$ cat config.mk
export PLATFORM = ihp-sg13g2
export DESIGN_NAME = sl_receiver_flat
export DESIGN_NICKNAME = d
export VERILOG_FILES = /design/src/rtl/sl_receiver_if.sv /design/src/rtl/sl_receiver.sv /design/src/flat_wrapper.sv
export SDC_FILE = /design/constraint.sdc
export NUM_CORES = 1
export LEC_CHECK = 0
export BUFFER_PORTS_ARGS = -buffer_cell sg13g2_buf_2
export CAP_MARGIN = 20
export CORE_MARGIN = 20
export CORE_UTILIZATION = 55
export DETAILED_ROUTE_END_ITERATION = 10
export GPL_TIMING_DRIVEN = 0
export HOLD_SLACK_MARGIN = 0.05
export PLACE_DENSITY_LB_ADDON = 0.3
export SLEW_MARGIN = 20
export SYNTH_ARGS = -nofsm -noshare
export SYNTH_HDL_FRONTEND = slang
export SYNTH_SLANG_ARGS = --single-unit
export TNS_END_PERCENT = 1
$ cat constraint.sdc
create_clock -name clk -period 2.1 [get_ports clk]
set_input_delay 0 -clock clk [delete_from_list [all_inputs] [get_ports clk]]
set_output_delay 0 -clock clk [all_outputs]
set_load 0.01 [all_outputs]
$ cat src/rtl/sl_receiver_if.sv
// sl_receiver_if: peripheral-bus register port of the SL receiver.
//   d_in   - register write data (driven by the bus master)
//   wr_en  - write strobe (driven by the bus master)
//   addr   - 0 = DATA, 1 = CTRL/STATUS (driven by the bus master)
//   d_out  - register read data, combinational on addr (driven by the receiver)
//   irq    - interrupt request, mirrors READY (driven by the receiver)
interface sl_receiver_if;
  logic [31:0] d_in;
  logic [31:0] d_out;
  logic        wr_en;
  logic        addr;
  logic        irq;

  modport master (
    output d_in,
    output wr_en,
    output addr,
    input  d_out,
    input  irq
  );

  modport slave (
    input  d_in,
    input  wr_en,
    input  addr,
    output d_out,
    output irq
  );
endinterface

$ cat src/rtl/sl_receiver.sv
// sl_receiver: far end of the two-wire SL link. Decodes idle-high SL0/SL1
// low-phase symbols into a word, checks payload length and odd parity, and
// exposes the result through a two-address register file.
// Ports:
//   clk  - system clock
//   rst  - synchronous active-high reset
//   sl0  - SL line 0, asynchronous, idle high
//   sl1  - SL line 1, asynchronous, idle high
//   bus  - register port (d_in, wr_en, addr in; d_out, irq out)
// SYNC_STAGES must be at least 2.
module sl_receiver #(
  parameter int SYNC_STAGES  = 2,
  parameter int TIMEOUT_BASE = 64
) (
  input  logic         clk,
  input  logic         rst,
  input  logic         sl0,
  input  logic         sl1,
  sl_receiver_if.slave bus
);

  typedef enum logic [1:0] {
    IDLE  = 2'd0,
    RECV  = 2'd1,
    DRAIN = 2'd2
  } state_t;

  state_t                 state_q, state_d;
  logic [SYNC_STAGES-1:0] sync0_q, sync0_d;
  logic [SYNC_STAGES-1:0] sync1_q, sync1_d;
  logic [1:0]             mask_q, mask_d;
  logic [32:0]            shift_q, shift_d;
  logic [5:0]             count_q, count_d;
  logic [15:0]            to_cnt_q, to_cnt_d;
  logic [31:0]            data_q, data_d;
  logic [5:0]             cfg_len_q, cfg_len_d;
  logic [5:0]             last_len_q, last_len_d;
  logic [2:0]             freq_q, freq_d;
  logic                   ready_q, ready_d;
  logic                   par_err_q, par_err_d;
  logic                   len_err_q, len_err_d;
  logic                   ovr_q, ovr_d;
  logic                   tmo_q, tmo_d;

  logic        s0, s1;
  logic        any_low;
  logic        sym_end;
  logic        line_chg;
  logic        wr_ctrl;
  logic        busy;
  logic [15:0] to_limit;
  logic [31:0] status;
  logic        unused_bits;

  assign s0       = sync0_q[SYNC_STAGES-1];
  assign s1       = sync1_q[SYNC_STAGES-1];
  assign any_low  = !s0 || !s1;
  // A symbol ends on the first both-high cycle after a low phase.
  assign sym_end  = !any_low && (mask_q != 2'b00);
  // Compare the last stage with its input so the timeout counter restarts
  // on the same edge the synchronized line actually changes.
  assign line_chg = (sync0_q[SYNC_STAGES-2] != s0) || (sync1_q[SYNC_STAGES-2] != s1);
  assign wr_ctrl  = bus.wr_en && bus.addr;
  assign busy     = (state_q != IDLE);
  assign to_limit = 16'(TIMEOUT_BASE) << freq_q;

  assign status = {3'b000, tmo_q, ovr_q, len_err_q, par_err_q, ready_q,
                   7'b0000000, busy, last_len_q, freq_q, 1'b0, cfg_len_q};

  assign bus.d_out = bus.addr ? status : data_q;
  assign bus.irq   = ready_q;

  assign unused_bits = ^{bus.d_in[31:29], bus.d_in[23:10], bus.d_in[6]};

  always_comb begin
    sync0_d    = {sync0_q[SYNC_STAGES-2:0], sl0};
    sync1_d    = {sync1_q[SYNC_STAGES-2:0], sl1};
    mask_d     = any_low ? (mask_q | {!s1, !s0}) : 2'b00;
    to_cnt_d   = line_chg ? 16'd0 :
                 ((to_cnt_q == 16'hFFFF) ? to_cnt_q : to_cnt_q + 16'd1);
    state_d    = state_q;
    shift_d    = shift_q;
    count_d    = count_q;
    data_d     = data_q;
    last_len_d = last_len_q;
    cfg_len_d  = cfg_len_q;
    freq_d     = freq_q;
    ready_d    = ready_q;
    par_err_d  = par_err_q;
    len_err_d  = len_err_q;
    ovr_d      = ovr_q;
    tmo_d      = tmo_q;

    // Register writes come first so that flag sets below override a
    // same-cycle write-0 clear.
    if (wr_ctrl) begin
      cfg_len_d = bus.d_in[5:0];
      freq_d    = bus.d_in[9:7];
      ready_d   = ready_q   & bus.d_in[24];
      par_err_d = par_err_q & bus.d_in[25];
      len_err_d = len_err_q & bus.d_in[26];
      ovr_d     = ovr_q     & bus.d_in[27];
      tmo_d     = tmo_q     & bus.d_in[28];
    end

    case (state_q)
      IDLE: begin
        // mask 01 = bit 0, 10 = bit 1; bit value is mask[1]. STOP ignored.
        if (sym_end && (mask_q != 2'b11)) begin
          state_d = RECV;
          shift_d = {32'd0, mask_q[1]};
          count_d = 6'd1;
        end
      end
      RECV: begin
        if (sym_end) begin
          if (mask_q == 2'b11) begin
            state_d = IDLE;
            // shift_q holds payload then parity, right-aligned, zero above.
            if ((count_q - 6'd1) != cfg_len_q) len_err_d = 1'b1;
            if (!(^shift_q))                   par_err_d = 1'b1;
            if (((count_q - 6'd1) == cfg_len_q) && (^shift_q)) begin
              data_d     = shift_q[32:1];
              last_len_d = count_q - 6'd1;
              ready_d    = 1'b1;
              if (ready_q) ovr_d = 1'b1;
            end
          end else if (count_q == 6'd33) begin
            len_err_d = 1'b1;
            state_d   = DRAIN;
          end else begin
            shift_d = {shift_q[31:0], mask_q[1]};
            count_d = count_q + 6'd1;
          end
        end else if (to_cnt_d == to_limit) begin
          tmo_d   = 1'b1;
          state_d = IDLE;
        end
      end
      DRAIN: begin
        if (sym_end) begin
          if (mask_q == 2'b11) state_d = IDLE;
        end else if (to_cnt_d == to_limit) begin
          tmo_d   = 1'b1;
          state_d = IDLE;
        end
      end
      default: state_d = IDLE;
    endcase
  end

  always_ff @(posedge clk) begin
    // Frame shift register is overwritten at frame start; no reset needed.
    shift_q <= shift_d;
    if (rst) begin
      state_q    <= IDLE;
      sync0_q    <= '1;
      sync1_q    <= '1;
      mask_q     <= 2'b00;
      count_q    <= 6'd0;
      to_cnt_q   <= 16'd0;
      data_q     <= 32'd0;
      cfg_len_q  <= 6'd8;
      last_len_q <= 6'd0;
      freq_q     <= 3'd0;
      ready_q    <= 1'b0;
      par_err_q  <= 1'b0;
      len_err_q  <= 1'b0;
      ovr_q      <= 1'b0;
      tmo_q      <= 1'b0;
    end else begin
      state_q    <= state_d;
      sync0_q    <= sync0_d;
      sync1_q    <= sync1_d;
      mask_q     <= mask_d;
      count_q    <= count_d;
      to_cnt_q   <= to_cnt_d;
      data_q     <= data_d;
      cfg_len_q  <= cfg_len_d;
      last_len_q <= last_len_d;
      freq_q     <= freq_d;
      ready_q    <= ready_d;
      par_err_q  <= par_err_d;
      len_err_q  <= len_err_d;
      ovr_q      <= ovr_d;
      tmo_q      <= tmo_d;
    end
  end

endmodule

$ cat src/flat_wrapper.sv
// flat-port wrapper written by rule: the top's interface ports become plain ports
module sl_receiver_flat 
#(
  parameter int SYNC_STAGES  = 2,
  parameter int TIMEOUT_BASE = 64
)
  (clk, rst, sl0, sl1, bus_d_in, bus_wr_en, bus_addr, bus_d_out, bus_irq);
  sl_receiver_if bus_i ();
  input  logic clk;
  input  logic rst;
  input  logic sl0;
  input  logic sl1;
  input wire logic [$bits(bus_i.d_in)-1:0] bus_d_in;
  input wire logic [$bits(bus_i.wr_en)-1:0] bus_wr_en;
  input wire logic [$bits(bus_i.addr)-1:0] bus_addr;
  output wire logic [$bits(bus_i.d_out)-1:0] bus_d_out;
  output wire logic [$bits(bus_i.irq)-1:0] bus_irq;
  assign bus_i.d_in = bus_d_in;
  assign bus_i.wr_en = bus_wr_en;
  assign bus_i.addr = bus_addr;
  assign bus_d_out = bus_i.d_out;
  assign bus_irq = bus_i.irq;
  sl_receiver #(.SYNC_STAGES(SYNC_STAGES), .TIMEOUT_BASE(TIMEOUT_BASE)) u_core (.clk(clk), .rst(rst), .sl0(sl0), .sl1(sl1), .bus(bus_i));
endmodule
# After elaboration in Yosys (flattened, before gate mapping)
# Index checks and enable logic that the tools add are counted.
totals:
  register_bits: 115
  latch_bits: 0
  ramBits: 0
  romBits: 0
  input_bits: 38
  elab_cells: 110
  mem_count: 0
op_classes:
  add_sub_neg: 3
  multipliers: 0
  n_div: 0
  order_cmp: 0
  eq_ne: 17
  shift: 1
  muxes: 47
  bitwise: 7
  n_reduce_logical: 19
ops:
  columns: ["op", "count"]
  rows:
  - ["$mux 33", 4]
  - ["$pmux 33 s2", 1]
  - ["$reduce_xor 33->1", 1]
  - ["$mux 16", 2]
  - ["$mux 32", 1]
  - ["$mux 1", 26]
  - ["$mux 6", 4]
  - ["$add 16x1->16 const B", 1]
  - ["$eq 16x16->1", 1]
  - ["$eq 16x16->1 const B", 1]
  - ["$shl 7x3->16 const A", 1]
  - ["$mux 2", 7]
  - ["$pmux 6 s2", 1]
  - ["$add 6x1->6 const B", 1]
  - ["$eq 6x6->1", 1]
  - ["$eq 6x6->1 const B", 1]
  - ["$ne 2x2->1 const B", 3]
  - ["$ne 6x6->1", 1]
  - ["$pmux 2 s3", 1]
  - ["$reduce_bool 2->1", 3]
  - ["$sub 6x1->6 const B", 1]
  - ["$and 1x1->1", 5]
  - ["$reduce_and 5->1", 1]
  - ["$eq 2x2->1 const B", 2]
  - ["14 further kinds", 23]

# Logic depth before layout (Yosys ltp)
# Gate-level depths: netlist of run 1.
logic_depth:
  depth_word: 7
  ltp_mapped: 12

# Worst setup path after synthesis of run 1
# Ideal clock, no wire load.
synth_path:
  path_kind: "flip-flop to flip-flop"
  from: "register u_core.to_cnt_q[9]"
  to: "register u_core.tmo_q"
  setup_ns: 0.118
  arrival_time_ns: 1.562
  setup_slack_ns: 0.420
  stages_incl_launch_ff: 9
  n_path_buf: 0
  cell_sequence: "dfrbpq_1 > nand4_1 > nor4_1 > mux2_1 > o21ai_1 > and3_1 > nand4_1 > nor4_2 > a21o_1"
synth_between:
  elab_chain_len: 7
synth_rtl:
  columns: ["item", "line_no", "rtl"]
  rows:
  - ["start, declared", "sl_receiver.sv:34", "logic [15:0] to_cnt_q, to_cnt_d;"]
  - ["start signal, assigned", "sl_receiver.sv:177", "to_cnt_q <= to_cnt_d;"]
  - ["$add 16x1->16 / $eq 16x16->1 (equally long branches)", "sl_receiver.sv:80", "((to_cnt_q == 16'hFFFF) ? to_cnt_q : to_cnt_q + 16'd1);"]
  - ["$mux 16 *", "sl_receiver.sv:80", null]
  - ["$mux 16 *", "sl_receiver.sv:79", "to_cnt_d = line_chg ? 16'd0 :"]
  - ["$eq 16x16->1 *", "sl_receiver.sv:135, sl_receiver.sv:143", null]
  - ["$mux 1 *", "sl_receiver.sv:135, sl_receiver.sv:143", null]
  - ["$mux 1 *", "sl_receiver.sv:141", "if (sym_end) begin"]
  - ["$mux 1 *", null, null]
  - ["end signal, assigned", "sl_receiver.sv:186", "tmo_q <= tmo_d;"]
  - ["end, declared", "sl_receiver.sv:43", "logic tmo_q, tmo_d;"]
# Mark *: on every way between the ends. The rest lies on a longest branch, timed or not.
# A chain may end at the register's enable or synchronous reset.

# Worst setup path in the final report of run 1
layout_path:
  from: "register u_core.count_q[1]"
  to: "register u_core.data_q[23]"
layout_between:
  elab_chain_len: 4
layout_rtl:
  columns: ["item", "line_no", "rtl"]
  rows:
  - ["start, declared", "sl_receiver.sv:33", "logic [5:0] count_q, count_d;"]
  - ["start signal, assigned", "sl_receiver.sv:176", "count_q <= count_d;"]
  - ["$sub 6x1->6", "sl_receiver.sv:122", "if (((count_q - 6'd1) == cfg_len_q) && (^shift_q)) begin"]
  - ["$eq 6x6->1", "sl_receiver.sv:122", null]
  - ["$logic_and 1x1->1", "sl_receiver.sv:122", null]
  - ["$reduce_and 4->1 (no source line)", null, null]
  - ["end signal, assigned", "sl_receiver.sv:178", "data_q <= data_d;"]
  - ["end, declared", "sl_receiver.sv:35", "logic [31:0] data_q, data_d;"]
# No other way between the ends.

==> flow_metrics.py, run 1 <==
metrics = {
    "placement": {
        "gpl.final_weighted_congestion": 0.468,
        "dpl.cell_count": 858,
        "place_area_um2": 13100,
        "port_buffers": 50,
        "dp_hpwl_um": 16900,
    },
    "critical_path": {
        "crit_path_cell_trace": "buf_16 -> nor4_2 -> nor2b_2 -> xnor2_1 -> buf_1 -> xor2_1 -> nand4_1 -> nor2_1 -> mux2_2 -> buf_16 -> buf_16 -> buf_4 -> mux2_2",
        "start_kind": "flip-flop",
        "crit_path_frequent_cell": "buf_16",
        "crit_family": "simple AND/OR/NAND/NOR gates",
        "critical_path.n_buffers_inverters": 5,
        "critical_path.endpoint_type": "flip-flop",
        "worstSetupPathDepth": 13,
        "critical_path_class": "reg -> reg",
        "worst-r2r-cell-count": 13,
        "critical_path_data_required_time_ns": 2.35,
        "cp.arrival_ns": 2.28,
        "cpMaxStageDelayCell": "dfrbpq_2",
        "crit_path_max_fanout": 7,
        "cp_slowest_stage_delay_ns": 0.20,
    },
    "synth": {
        "ys_seq_elements": 115,
        "synthesis.instances": 664,
        "post-synth-top-area-cell": "dfrbpq_1",
        "portion_of_the_post_synthesis_area_used_by_sequential_elements": 0.485,
        "synthesis.area_per_instance_um2": 17.5,
        "mappedNetlistArea_um2": 11600,
        "yosysTopAreaCellShare": 0.485,
        "synth_top_cells_by_area": "dfrbpq_1, mux2_1, nor2b_1",
        "yosys_warnings": 1,
        "ys_types": 35,
    },
    "floorplanning": {
        "die_w_um": 185,
        "initial_core_utilization": 0.573,
        "num_rows": 37,
        "die_area_um2": 34400,
        "ios": 71,
        "core_area_um2": 20300,
        "die_height_um": 185,
        "well_tap_count": 0,
    },
    "sta": {
        "relSlewSlack": 0.810,
        "timing.clock.skew_ns": 0.0168,
        "final_hold_viol_count": 0,
        "layout_worst_path_cycle_share": 0.970,
        "timing.final.max_slew_violations": 0,
        "rsz0062_at_grt": "yes",
        "finalWorstPathRequiredPeriod_ns": 2.04,
        "worst-slew-pin-transition_ns": 0.478,
        "fmax_mhz": 491,
        "final-setup-viol-count": 0,
        "hold_ws_ns": 0.158,
        "fanout_violations": 1,
    },
    "clocking": {
        "cts_tree": "built",
        "cts-root-buf": "buf_8",
        "clkLatencyLatePin_ns": 0.37,
        "cts.reportedPaths.clkPinSlew_ns": 0.02,
        "cts_made_buffers": 49,
        "h-tree-depth": 5,
        "clock_path_buffers": 3,
        "cts.sinks": 115,
    },
    "routing": {
        "dr.pass1.iters": 4,
        "drt_iter0_drc": 379,
        "remaining_drc_errors": 0,
        "ant_nets": 0,
        "drt-vias-per-instance": 5.74,
        "finalWirelength_um": 24100,
        "detail_route.wl_per_cell_um": 25.1,
        "via_count": 5515,
    },
    "run": {
        "maxCapViolCount": 0,
    },
    "outcome": {
        "violations": "fanout limit",
        "run_status": "finished, violations left",
    },
    "cells_and_area": {
        "fill_cells": 780,
        "mostFrequentLayoutCell": "tiehi",
        "drive_above_1_share": 0.144,
        "area_growth_pct": 31.5,
        "most-common-layout-cells": "tiehi, dfrbpq_1, nor2b_1",
        "antenna_cells_inserted": 0,
        "finish.cell_count_without_fillers": 961,
        "design.final.nets": 988,
        "stdcell_area_um2": 15300,
        "post-route-util": 0.754,
    },
    "global_route": {
        "via_count_of_the_first_global_routing_pass": 5405,
        "maximum_number_of_pins_on_one_net_before_global_route_repair": 17,
        "grt_pass1_wl_um": 36700,
        "antenna_found_initial": 0,
        "globalRouteOverflowTotal": 0,
        "grtUsageTotal": 0.0941,
    },
    "power": {
        "post-layout-total-power_mw": 6.44,
        "power.ir.vdd_worst_mv": 8.36,
        "static-leakage-power_nw": 445,
        "p_per_area_nw_per_um2": 422,
    },
    "hold_path": {
        "min_delay_path_depth": 3,
        "timing.hold.worst.class": "in -> reg",
    },
}
[per-layer routing]
metal | up-vias | track usage | wire length [um]
Metal5 | - | 0 | 28
Metal1 | 2789 | - | -
Metal4 | 6 | 0.00806 | 1570
Metal2 | 2467 | 0.252 | 13300
Metal3 | 253 | 0.131 | 9260
[path summary, 6_finish.rpt]
kind                                     startpoint             endpoint  slack [ns]
worst max-delay path              u_core.count_q[1]    u_core.data_q[23]        0.06
worst max register to register    u_core.count_q[1]    u_core.data_q[23]        0.06
worst min register to register  u_core.cfg_len_q[2]  u_core.cfg_len_q[2]        0.32
worst min-delay path                            sl1    u_core.sync1_q[0]        0.16
[tightest hold or removal path, delay by kind of cell]
kind / cells / cell delay, ns
buf+inv: 2 / 0.41
simple gates: 1 / 0.06
[power by group]
part           internal, mW  total [mW]  switching, mW
logic                 0.104       0.251          0.146
clock network          2.27        3.20          0.923
registers              2.99        3.00         0.0130
total                  5.36        6.44           1.08
[area by class of cell]
| type | count | area, um2 | share of cell area |
|---|---|---|---|
| sequential | 115 | 5640 | 0.369 |
| multi-input combinational | 461 | 5170 | 0.338 |
| clock buffer | 49 | 1500 | 0.0984 |
| timing repair buffer | 125 | 1360 | 0.0887 |
| tie | 115 | 835 | 0.0546 |
| buffer | 43 | 495 | 0.0324 |
| inverter | 40 | 218 | 0.0142 |
| clock inverter | 13 | 70.8 | 0.00463 |
[stage by stage]
stage,setup WS (ns),TNS [ns]
finish,0.0629,0
global route,-0.0528,-0.323
global placement,0.128,0
CTS,0.0473,0
detailed placement,-0.507,-7.12
floorplan,0.420,0
[state kept, by name (all words and copies together) (netlist names)]
| signal | cells |
|---|---|
| u_core.data_q | 32 |
| u_core.cfg_len_q | 6 |
| u_core.count_q | 6 |
| u_core.to_cnt_q | 16 |
| u_core.mask_q | 2 |
| u_core.last_len_q | 6 |
| u_core.state_q | 2 |
| u_core.tmo_q | 1 |
| u_core.shift_q | 33 |
| u_core.sync0_q | 2 |
| u_core.freq_q | 3 |
| u_core.sync1_q | 2 |
| u_core.len_err_q | 1 |
| u_core.par_err_q | 1 |
| u_core.ovr_q | 1 |
| u_core.bus.irq | 1 |
[Yosys cell counts (all sizes together)]
| library cell | number |
|---|---|
| or3 | 1 |
| buf | 44 |
| a221oi | 3 |
| or2 | 7 |
| nand4 | 8 |
| a21o | 6 |
| xnor2 | 36 |
| mux2 | 66 |
| and2 | 8 |
| o21ai | 18 |
| nand2 | 41 |
| dlygate4sd2 | 3 |
| and3 | 3 |
| nand3 | 15 |
| and4 | 3 |
| a22oi | 37 |
| tiehi | 1 |
| nor2b | 93 |
| nor2 | 39 |
| nand3b | 1 |
| nor3 | 9 |
| inv | 40 |
| nor4 | 10 |
| a21oi | 26 |
| dfrbpq | 115 |
| xor2 | 14 |
| nand2b | 17 |
[repair_timing]
item | in CTS | in global routing
endpoints found under the setup margin | 34 | 26
endpoints found under the hold margin | 18 | 2
pin swaps | 2 | 3
gates resized for setup | 10 | 18
hold buffers | 18 | 1
setup buffers | 18 | 10
[cell families (layout without fill, tap and decap cells)]
kind of cell / after synthesis / count (layout) / synth area share
other: 1 / 115 / 0.000625
xor gates and xnor gates: 50 / 50 / 0.0625
buffers and inverters: 87 / 270 / 0.0714
AOI/OAI and AO/OA: 90 / 90 / 0.0792
DFF: 115 / 115 / 0.485
and+or+nand+nor: 255 / 255 / 0.197
muxes: 66 / 66 / 0.105
(Power assumes the default switching activity.)
==> run 2: changes to the inputs <==
--- a/config.mk
+++ b/config.mk
@@ -12,7 +12,7 @@
 export DETAILED_ROUTE_END_ITERATION = 10
 export GPL_TIMING_DRIVEN = 0
 export HOLD_SLACK_MARGIN = 0.05
-export PLACE_DENSITY_LB_ADDON = 0.3
+export PLACE_DENSITY = 0.76
 export SLEW_MARGIN = 20
 export SYNTH_ARGS = -nofsm -noshare
 export SYNTH_HDL_FRONTEND = slang
==> run 2 against run 1 <==
The flow still finishes with violations (fanout limit); sequential power hardly changed; sequential cell count did not move; worst hold slack worse by 0.070 ns; first-iteration DRC count decreased by 5.5%; highest routed layer unchanged; sequential share of layout area down 0.32 points; wire length is 0.17% higher; critical endpoint is now u_core.data_q[9]; clock-buffer cell count unchanged; largest cell class unchanged; critical path depth rose by 3; final area rose by 0.91%; register-to-register slack got worse by 0.03 ns; combinational power rose by 2%.
==> flow_metrics.py, run 2 (synthesized netlist as in run 1, its figures left out) <==
metrics = {
    "outcome": {
        "run_status": "finished, violations left",
        "violations": "fanout limit",
    },
    "global_route": {
        "maximum_number_of_pins_on_one_net_before_global_route_repair": 17,
        "globalRouteOverflowTotal": 0,
        "metal4_resource_use_gr": 0.00475,
        "metal3_track_demand_over_resource_in_global_routing": 0.134,
        "grtUsageTotal": 0.0944,
        "via_count_of_the_first_global_routing_pass": 5570,
        "antenna_found_initial": 0,
        "grt_pass1_wl_um": 37100,
        "grt.busiest_layer": "Metal2",
        "global_route.usage.metal2": 0.254,
    },
    "sta": {
        "layout_worst_path_cycle_share": 0.986,
        "worst-slew-pin-transition_ns": 0.558,
        "fanout_violations": 1,
        "relSlewSlack": 0.777,
        "fmax_mhz": 483,
        "final-setup-viol-count": 0,
        "timing.clock.skew_ns": 0.0122,
        "timing.final.max_slew_violations": 0,
        "rsz0062_at_grt": "yes",
        "final_hold_viol_count": 0,
        "fin_tns_setup_ns": 0,
        "finalWorstPathRequiredPeriod_ns": 2.07,
    },
    "critical_path": {
        "rr_endpoint": "u_core.data_q[9]",
        "critical_path_data_required_time_ns": 2.33,
        "critical_path_class": "reg -> reg",
        "r2r_slack_ns": 0.03,
        "crit-reg2reg-launch": "u_core.count_q[1]",
        "start_kind": "flip-flop",
        "crit_path_max_fanout": 8,
        "worst-r2r-cell-count": 16,
        "critical_path.endpoint_type": "flip-flop",
        "cp.arrival_ns": 2.31,
    },
    "cells_and_area": {
        "area_growth_pct": 32.7,
        "mostFrequentLayoutCell": "tiehi",
        "antenna_cells_inserted": 0,
        "largest_reg_flops": 33,
        "largest_register_by_flop_count": "u_core.shift_q",
        "fill_cells": 803,
        "largest_registers": "u_core.shift_q x33, u_core.data_q x32, u_core.to_cnt_q x16",
        "most-common-layout-cells": "tiehi, dfrbpq_1, buf_1",
        "post-route-util": 0.761,
        "drive_above_1_share": 0.142,
        "design.final.nets": 1004,
    },
    "clocking": {
        "cts_tree": "built",
        "cts.sinks": 115,
        "cts_made_buffers": 49,
        "cts-root-buf": "buf_8",
        "cts.reportedPaths.clkPinSlew_ns": 0.02,
        "clkLatencyLatePin_ns": 0.36,
        "clock_path_buffers": 3,
        "h-tree-depth": 5,
    },
    "routing": {
        "dr.pass1.iters": 4,
        "ant_nets": 0,
        "detail_route.wl_per_cell_um": 24.7,
        "via_count": 5527,
        "remaining_drc_errors": 0,
        "finalWirelength_um": 24200,
        "drt_iter0_drc": 358,
        "drt-vias-per-instance": 5.66,
    },
    "placement": {
        "gpl.final_weighted_congestion": 0.463,
        "dp_hpwl_um": 17200,
        "port_buffers": 50,
    },
    "floorplanning": {
        "die_height_um": 185,
        "die_area_um2": 34400,
        "ios": 71,
        "well_tap_count": 0,
        "core_area_um2": 20300,
        "initial_core_utilization": 0.573,
        "num_rows": 37,
        "die_w_um": 185,
    },
    "hold_path": {
        "worst_hold_startpoint": "bus_wr_en",
        "min_delay_path_depth": 5,
        "holdPathEnd": "u_core.cfg_len_q[0]",
        "timing.hold.worst.class": "in -> reg",
    },
    "run": {
        "maxCapViolCount": 0,
    },
    "power": {
        "power.ir.vdd_worst_mv": 3.83,
        "static-leakage-power_nw": 433,
        "post-layout-total-power_mw": 6.41,
        "p_per_area_nw_per_um2": 415,
    },
}
## run 2: layer usage
| metal | vias up | wire (um) |
|---|---|---|
| Metal1 | 2822 | - |
| Metal2 | 2476 | 13400 |
| Metal3 | 223 | 9330 |
| Metal4 | 6 | 1400 |
| Metal5 | - | 29 |
## run 2: worst max-delay path by stage
stage	slack, ns	end	start
final	0.03	u_core.data_q[9]	u_core.count_q[1]
after global routing	-0.06	u_core.data_q[9]	u_core.count_q[1]
after CTS	0.03	u_core.data_q[30]	u_core.count_q[1]
after detailed placement	-0.49	u_core.data_q[9]	u_core.count_q[0]
after global placement	0.13	u_core.tmo_q	u_core.to_cnt_q[9]
after floorplan	0.42	u_core.tmo_q	u_core.to_cnt_q[9]
## run 2: worst max-delay path, stage by stage, from the launching register on
cell and delay, ns:
dfrbpq_2 0.20, buf_16 0.08, nor4_2 0.14, buf_1 0.11
buf_1 0.07, buf_1 0.09, nand2_1 0.07, o21ai_1 0.06
a21o_1 0.16, nand4_1 0.20, nor2_1 0.11, mux2_2 0.19
buf_16 0.10, buf_16 0.06, buf_16 0.06, buf_16 0.07
mux2_1 0.16
## run 2: power breakdown
part | switching (mW) | internal (mW)
Combinational | 0.148 | 0.108
Sequential | 0.0138 | 2.99
Clock | 0.881 | 2.27
## run 2: layout make-up
| class | instances | area [um2] | share of cell area |
|---|---|---|---|
| Sequential cell | 115 | 5640 | 0.366 |
| Multi-Input combinational cell | 461 | 5170 | 0.335 |
| Timing Repair Buffer | 142 | 1520 | 0.0983 |
| Clock buffer | 49 | 1500 | 0.0975 |
| Tie cell | 115 | 835 | 0.0541 |
| Buffer | 42 | 472 | 0.0306 |
| Inverter | 40 | 218 | 0.0141 |
| Clock inverter | 13 | 70.8 | 0.00459 |
## run 2: what timing repair did
action,CTS,global route
setup buffers,28,19
pin swaps,2,3
endpoints found under the hold margin,18,0
hold buffers,21,0
gates resized for setup,8,23
endpoints found under the setup margin,33,35
## run 2: stage by stage
| step | setup WS (ns) | hold slack (ns) | std cells | cell area, um2 |
|---|---|---|---|---|
| final | 0.0286 | 0.0883 | 977 | 15400 |
| after global routing | -0.0628 | 0.104 | 977 | 15400 |
| after CTS | 0.0329 | 0.0553 | 969 | 15300 |
| after detailed placement | -0.488 | 0.173 | 858 | 13100 |
| after global placement | 0.125 | 0.167 | 828 | 12900 |
| after floorplan | 0.420 | 0.105 | 778 | 12400 |
==> run 3: changes to the inputs <==
--- a/config.mk
+++ b/config.mk
@@ -5,6 +5,7 @@
 export SDC_FILE = /design/constraint.sdc
 export NUM_CORES = 1
 export LEC_CHECK = 0
+export ABC_AREA = 1
 export BUFFER_PORTS_ARGS = -buffer_cell sg13g2_buf_2
 export CAP_MARGIN = 20
 export CORE_MARGIN = 20
@@ -12,7 +13,7 @@
 export DETAILED_ROUTE_END_ITERATION = 10
 export GPL_TIMING_DRIVEN = 0
 export HOLD_SLACK_MARGIN = 0.05
-export PLACE_DENSITY = 0.76
+export PLACE_DENSITY = 0.77
 export SLEW_MARGIN = 20
 export SYNTH_ARGS = -nofsm -noshare
 export SYNTH_HDL_FRONTEND = slang
==> run 3 against run 2 <==
Area after synthesis fell by 9.0%; largest cell class unchanged; clock skew decreased by 0.0046 ns; critical endpoint is now u_core.tmo_q; the run ends with fanout limit, setup timing unresolved; wire length shrank 1.9%; total power decreased by 20%; utilization up 0.24 points.
==> flow_metrics.py, run 3 <==
metrics = {
    "cells_and_area": {
        "antenna_cells_inserted": 0,
        "drive_above_1_share": 0.155,
        "largest_registers": "u_core.shift_q x33, u_core.data_q x32, u_core.to_cnt_q x16",
        "design.final.nets": 1027,
        "largest_reg_flops": 33,
        "most-common-layout-cells": "tiehi, dfrbpq_1, buf_1",
        "area_growth_pct": 32.0,
        "largest_register_by_flop_count": "u_core.shift_q",
        "mostFrequentLayoutCell": "tiehi",
        "post-route-util": 0.763,
    },
    "floorplanning": {
        "die_w_um": 179,
        "core_area_um2": 18300,
        "die_height_um": 179,
        "well_tap_count": 0,
        "initial_core_utilization": 0.578,
        "die_area_um2": 31900,
        "ios": 71,
        "num_rows": 35,
    },
    "global_route": {
        "global_route.usage.metal2": 0.284,
        "maximum_number_of_pins_on_one_net_before_global_route_repair": 17,
        "globalRouteOverflowTotal": 0,
        "metal3_track_demand_over_resource_in_global_routing": 0.130,
        "via_count_of_the_first_global_routing_pass": 5313,
        "antenna_found_initial": 0,
        "grtUsageTotal": 0.101,
        "grt_pass1_wl_um": 36200,
        "grt.busiest_layer": "Metal2",
        "metal4_resource_use_gr": 0.0101,
    },
    "placement": {
        "dp_hpwl_um": 17300,
        "gpl.final_weighted_congestion": 0.495,
        "port_buffers": 51,
        "detailedPlace.worstSlack_ns": -0.525,
    },
    "sta": {
        "fmax_mhz": 465,
        "fanout_violations": 1,
        "finalWorstPathRequiredPeriod_ns": 2.15,
        "final-setup-viol-count": 3,
        "rsz0062_at_grt": "yes",
        "timing.final.max_slew_violations": 0,
        "worst-slew-pin-transition_ns": 0.332,
        "relSlewSlack": 0.868,
        "setup_slack_ns": -0.0488,
        "timing.clock.skew_ns": 0.00767,
        "final_hold_viol_count": 0,
        "layout_worst_path_cycle_share": 1.02,
    },
    "routing": {
        "route.metal4.wl_um": 1910,
        "dr.pass1.iters": 6,
        "drt_iter0_drc": 361,
        "drt-metal2-wl_um": 13200,
        "finalWirelength_um": 23700,
        "detail_route.wl_per_cell_um": 23.7,
        "via_count": 5590,
        "dr_wl_metal3_um": 8610,
        "remaining_drc_errors": 0,
        "drt-vias-per-instance": 5.59,
        "ant_nets": 0,
    },
    "power": {
        "p_per_area_nw_per_um2": 365,
        "post-layout-total-power_mw": 5.10,
        "sequentialPowerShare": 0.587,
        "power.ir.vdd_worst_mv": 5.91,
        "static-leakage-power_nw": 367,
        "power.switching_uw": 868,
        "power.share.switching": 0.170,
        "internal_power_mw": 4.23,
        "clock_power_share": 0.362,
        "power.share.combinational": 0.051,
    },
    "synth": {
        "ys_types": 28,
        "ys_seq_elements": 115,
        "synthesis.instances": 673,
        "postSynth.topFlopCell": "dfrbpq_1",
        "synth_top_cells_by_count": "dfrbpq_1, nand2_1, o21ai_1",
        "yosysTopAreaCellShare": 0.533,
        "mappedNetlistArea_um2": 10600,
        "synth.most_common_cell": "dfrbpq_1",
        "post-synth-top-area-cell": "dfrbpq_1",
        "yosys_warnings": 1,
        "synthesis.area_per_instance_um2": 15.7,
        "portion_of_the_post_synthesis_area_used_by_sequential_elements": 0.533,
        "synth_top_cells_by_area": "dfrbpq_1, o21ai_1, xnor2_1",
    },
    "critical_path": {
        "critical_path.endpoint_type": "flip-flop",
        "crit_path_cell_trace": "inv_1 -> nor3_2 -> nand4_1 -> nor3_2 -> nand4_1 -> nor3_2 -> nand3_1 -> buf_4 -> buf_16 -> buf_1 -> o21ai_1 -> nand2_2 -> xnor2_1 -> nor2_2 -> nand3_1 -> buf_4 -> or3_1 -> a21oi_2",
        "cpMaxStageDelayCell": "dfrbpq_1",
        "rr_endpoint": "u_core.tmo_q",
        "crit-reg2reg-launch": "u_core.to_cnt_q[3]",
        "cp_slowest_stage_delay_ns": 0.18,
        "crit_path_max_fanout": 3,
        "crit_path_frequent_cell": "nor3_2",
        "critical_path_data_required_time_ns": 2.40,
        "cp.arrival_ns": 2.45,
        "crit_family": "simple AND/OR/NAND/NOR gates",
        "r2r_slack_ns": -0.05,
        "critical_path.n_buffers_inverters": 5,
        "start_kind": "flip-flop",
        "critical_path_class": "reg -> reg",
        "worst-r2r-cell-count": 18,
    },
    "hold_path": {
        "timing.hold.worst.class": "in -> reg",
        "holdPathEnd": "u_core.sync0_q[0]",
        "worst_hold_startpoint": "sl0",
        "min_delay_path_depth": 3,
    },
    "clocking": {
        "clock_path_buffers": 3,
        "clkLatencyLatePin_ns": 0.42,
        "cts.reportedPaths.clkPinSlew_ns": 0.04,
        "cts_made_buffers": 49,
        "cts-root-buf": "buf_4",
        "cts_tree": "built",
        "h-tree-depth": 5,
        "cts.sinks": 115,
    },
    "outcome": {
        "run_status": "finished, violations left",
        "violations": "fanout limit, setup timing",
    },
    "run": {
        "maxCapViolCount": 0,
    },
}
[run 3: cell types whose count changed after synthesis, moves of 6 or more]
cell,previous run,this run
nor2b_1,92,14
o21ai_1,18,87
a21oi_1,26,76
nand2_1,41,91
mux2_1,56,7
inv_1,40,78
a22oi_1,37,1
nor2_1,39,58
xnor2_1,36,49
mux2_2,10,0
buf_8,8,0
nand2b_1,17,10
or2_1,7,0
and2_1,8,2
[run 3: how the worst max path moves through the flow]
stage	startpoint	end	slack, ns	depth (start not counted)
4_1_cts	u_core.to_cnt_q[0]	u_core.tmo_q	-0.11	19
2_1_floorplan	u_core.to_cnt_q[0]	u_core.tmo_q	0.06	17
3_3_place_gp	u_core.to_cnt_q[0]	u_core.tmo_q	-0.30	17
3_5_place_dp	u_core.to_cnt_q[0]	u_core.tmo_q	-0.52	18
5_1_grt	u_core.to_cnt_q[1]	u_core.tmo_q	-0.20	19
6_report	u_core.to_cnt_q[3]	u_core.tmo_q	-0.05	18
[run 3: per-stage QoR]
| stage | instance area [um2] | cells | hold slack (ns) | setup TNS [ns] |
|---|---|---|---|---|
| final | 14000 | 1000 | 0.110 | -0.111 |
| after CTS | 13900 | 1006 | 0.0816 | -0.289 |
| after detailed placement | 12100 | 869 | 0.164 | -5.01 |
| after global routing | 14000 | 1000 | 0.0809 | -0.591 |
| after global placement | 11900 | 838 | 0.164 | -0.860 |
| after floorplan | 11400 | 787 | 0.0968 | 0 |
[run 3: worst min-delay path, stage by stage]
cell and delay (ns):
dlygate4sd3_1 0.34, buf_2 0.07, nand2b_1 0.06
[run 3: cell families after synthesis]
kind of cell | after synthesis | share of synthesized area
AND/OR/NAND/NOR | 211 | 0.160
AO/OA/AOI/OAI | 169 | 0.147
flip-flops | 115 | 0.533
buffers and inverters | 112 | 0.0679
XOR/XNOR | 58 | 0.0796
multiplexers | 7 | 0.0120
other | 1 | 0.000686
[run 3: power by group through the flow]
| stage | combinational, mW | clock [mW] | sequential [mW] |
|---|---|---|---|
| 2_1_floorplan | 0.133 | 0 | 3.02 |
| 3_3_place_gp | 0.190 | 0 | 3.03 |
| 3_5_place_dp | 0.207 | 0 | 3.03 |
| 4_1_cts | 0.242 | 1.85 | 2.99 |
| 5_1_grt | 0.283 | 1.98 | 2.99 |
| 6_report | 0.259 | 1.85 | 3.00 |
[run 3: what timing repair did]
item,CTS,global route
gates resized for setup,22,31
pin swaps,17,15
hold buffers,23,0
gates cloned,0,0
endpoints found under the setup margin,35,45
setup buffers,56,3
endpoints found under the hold margin,20,0
[run 3: area by class of cell]
| class | instances | area, um2 |
|---|---|---|
| clock inverters | 13 | 70.8 |
| flip-flops and latches | 115 | 5640 |
| tie cells | 115 | 835 |
| plain buffers | 34 | 299 |
| inverters | 78 | 426 |
| fillers | 755 | 4330 |
| multi-input cells | 445 | 4320 |
| clock buffers | 49 | 856 |
| repair buffers | 151 | 1520 |
[run 3: per-layer routing]
| layer | part of all wire | vias up |
|---|---|---|
| Metal3 | 0.36 | 279 |
| Metal1 | - | 2790 |
| Metal2 | 0.56 | 2516 |
| Metal4 | 0.080 | 5 |
| Metal5 | 0.0013 | - |
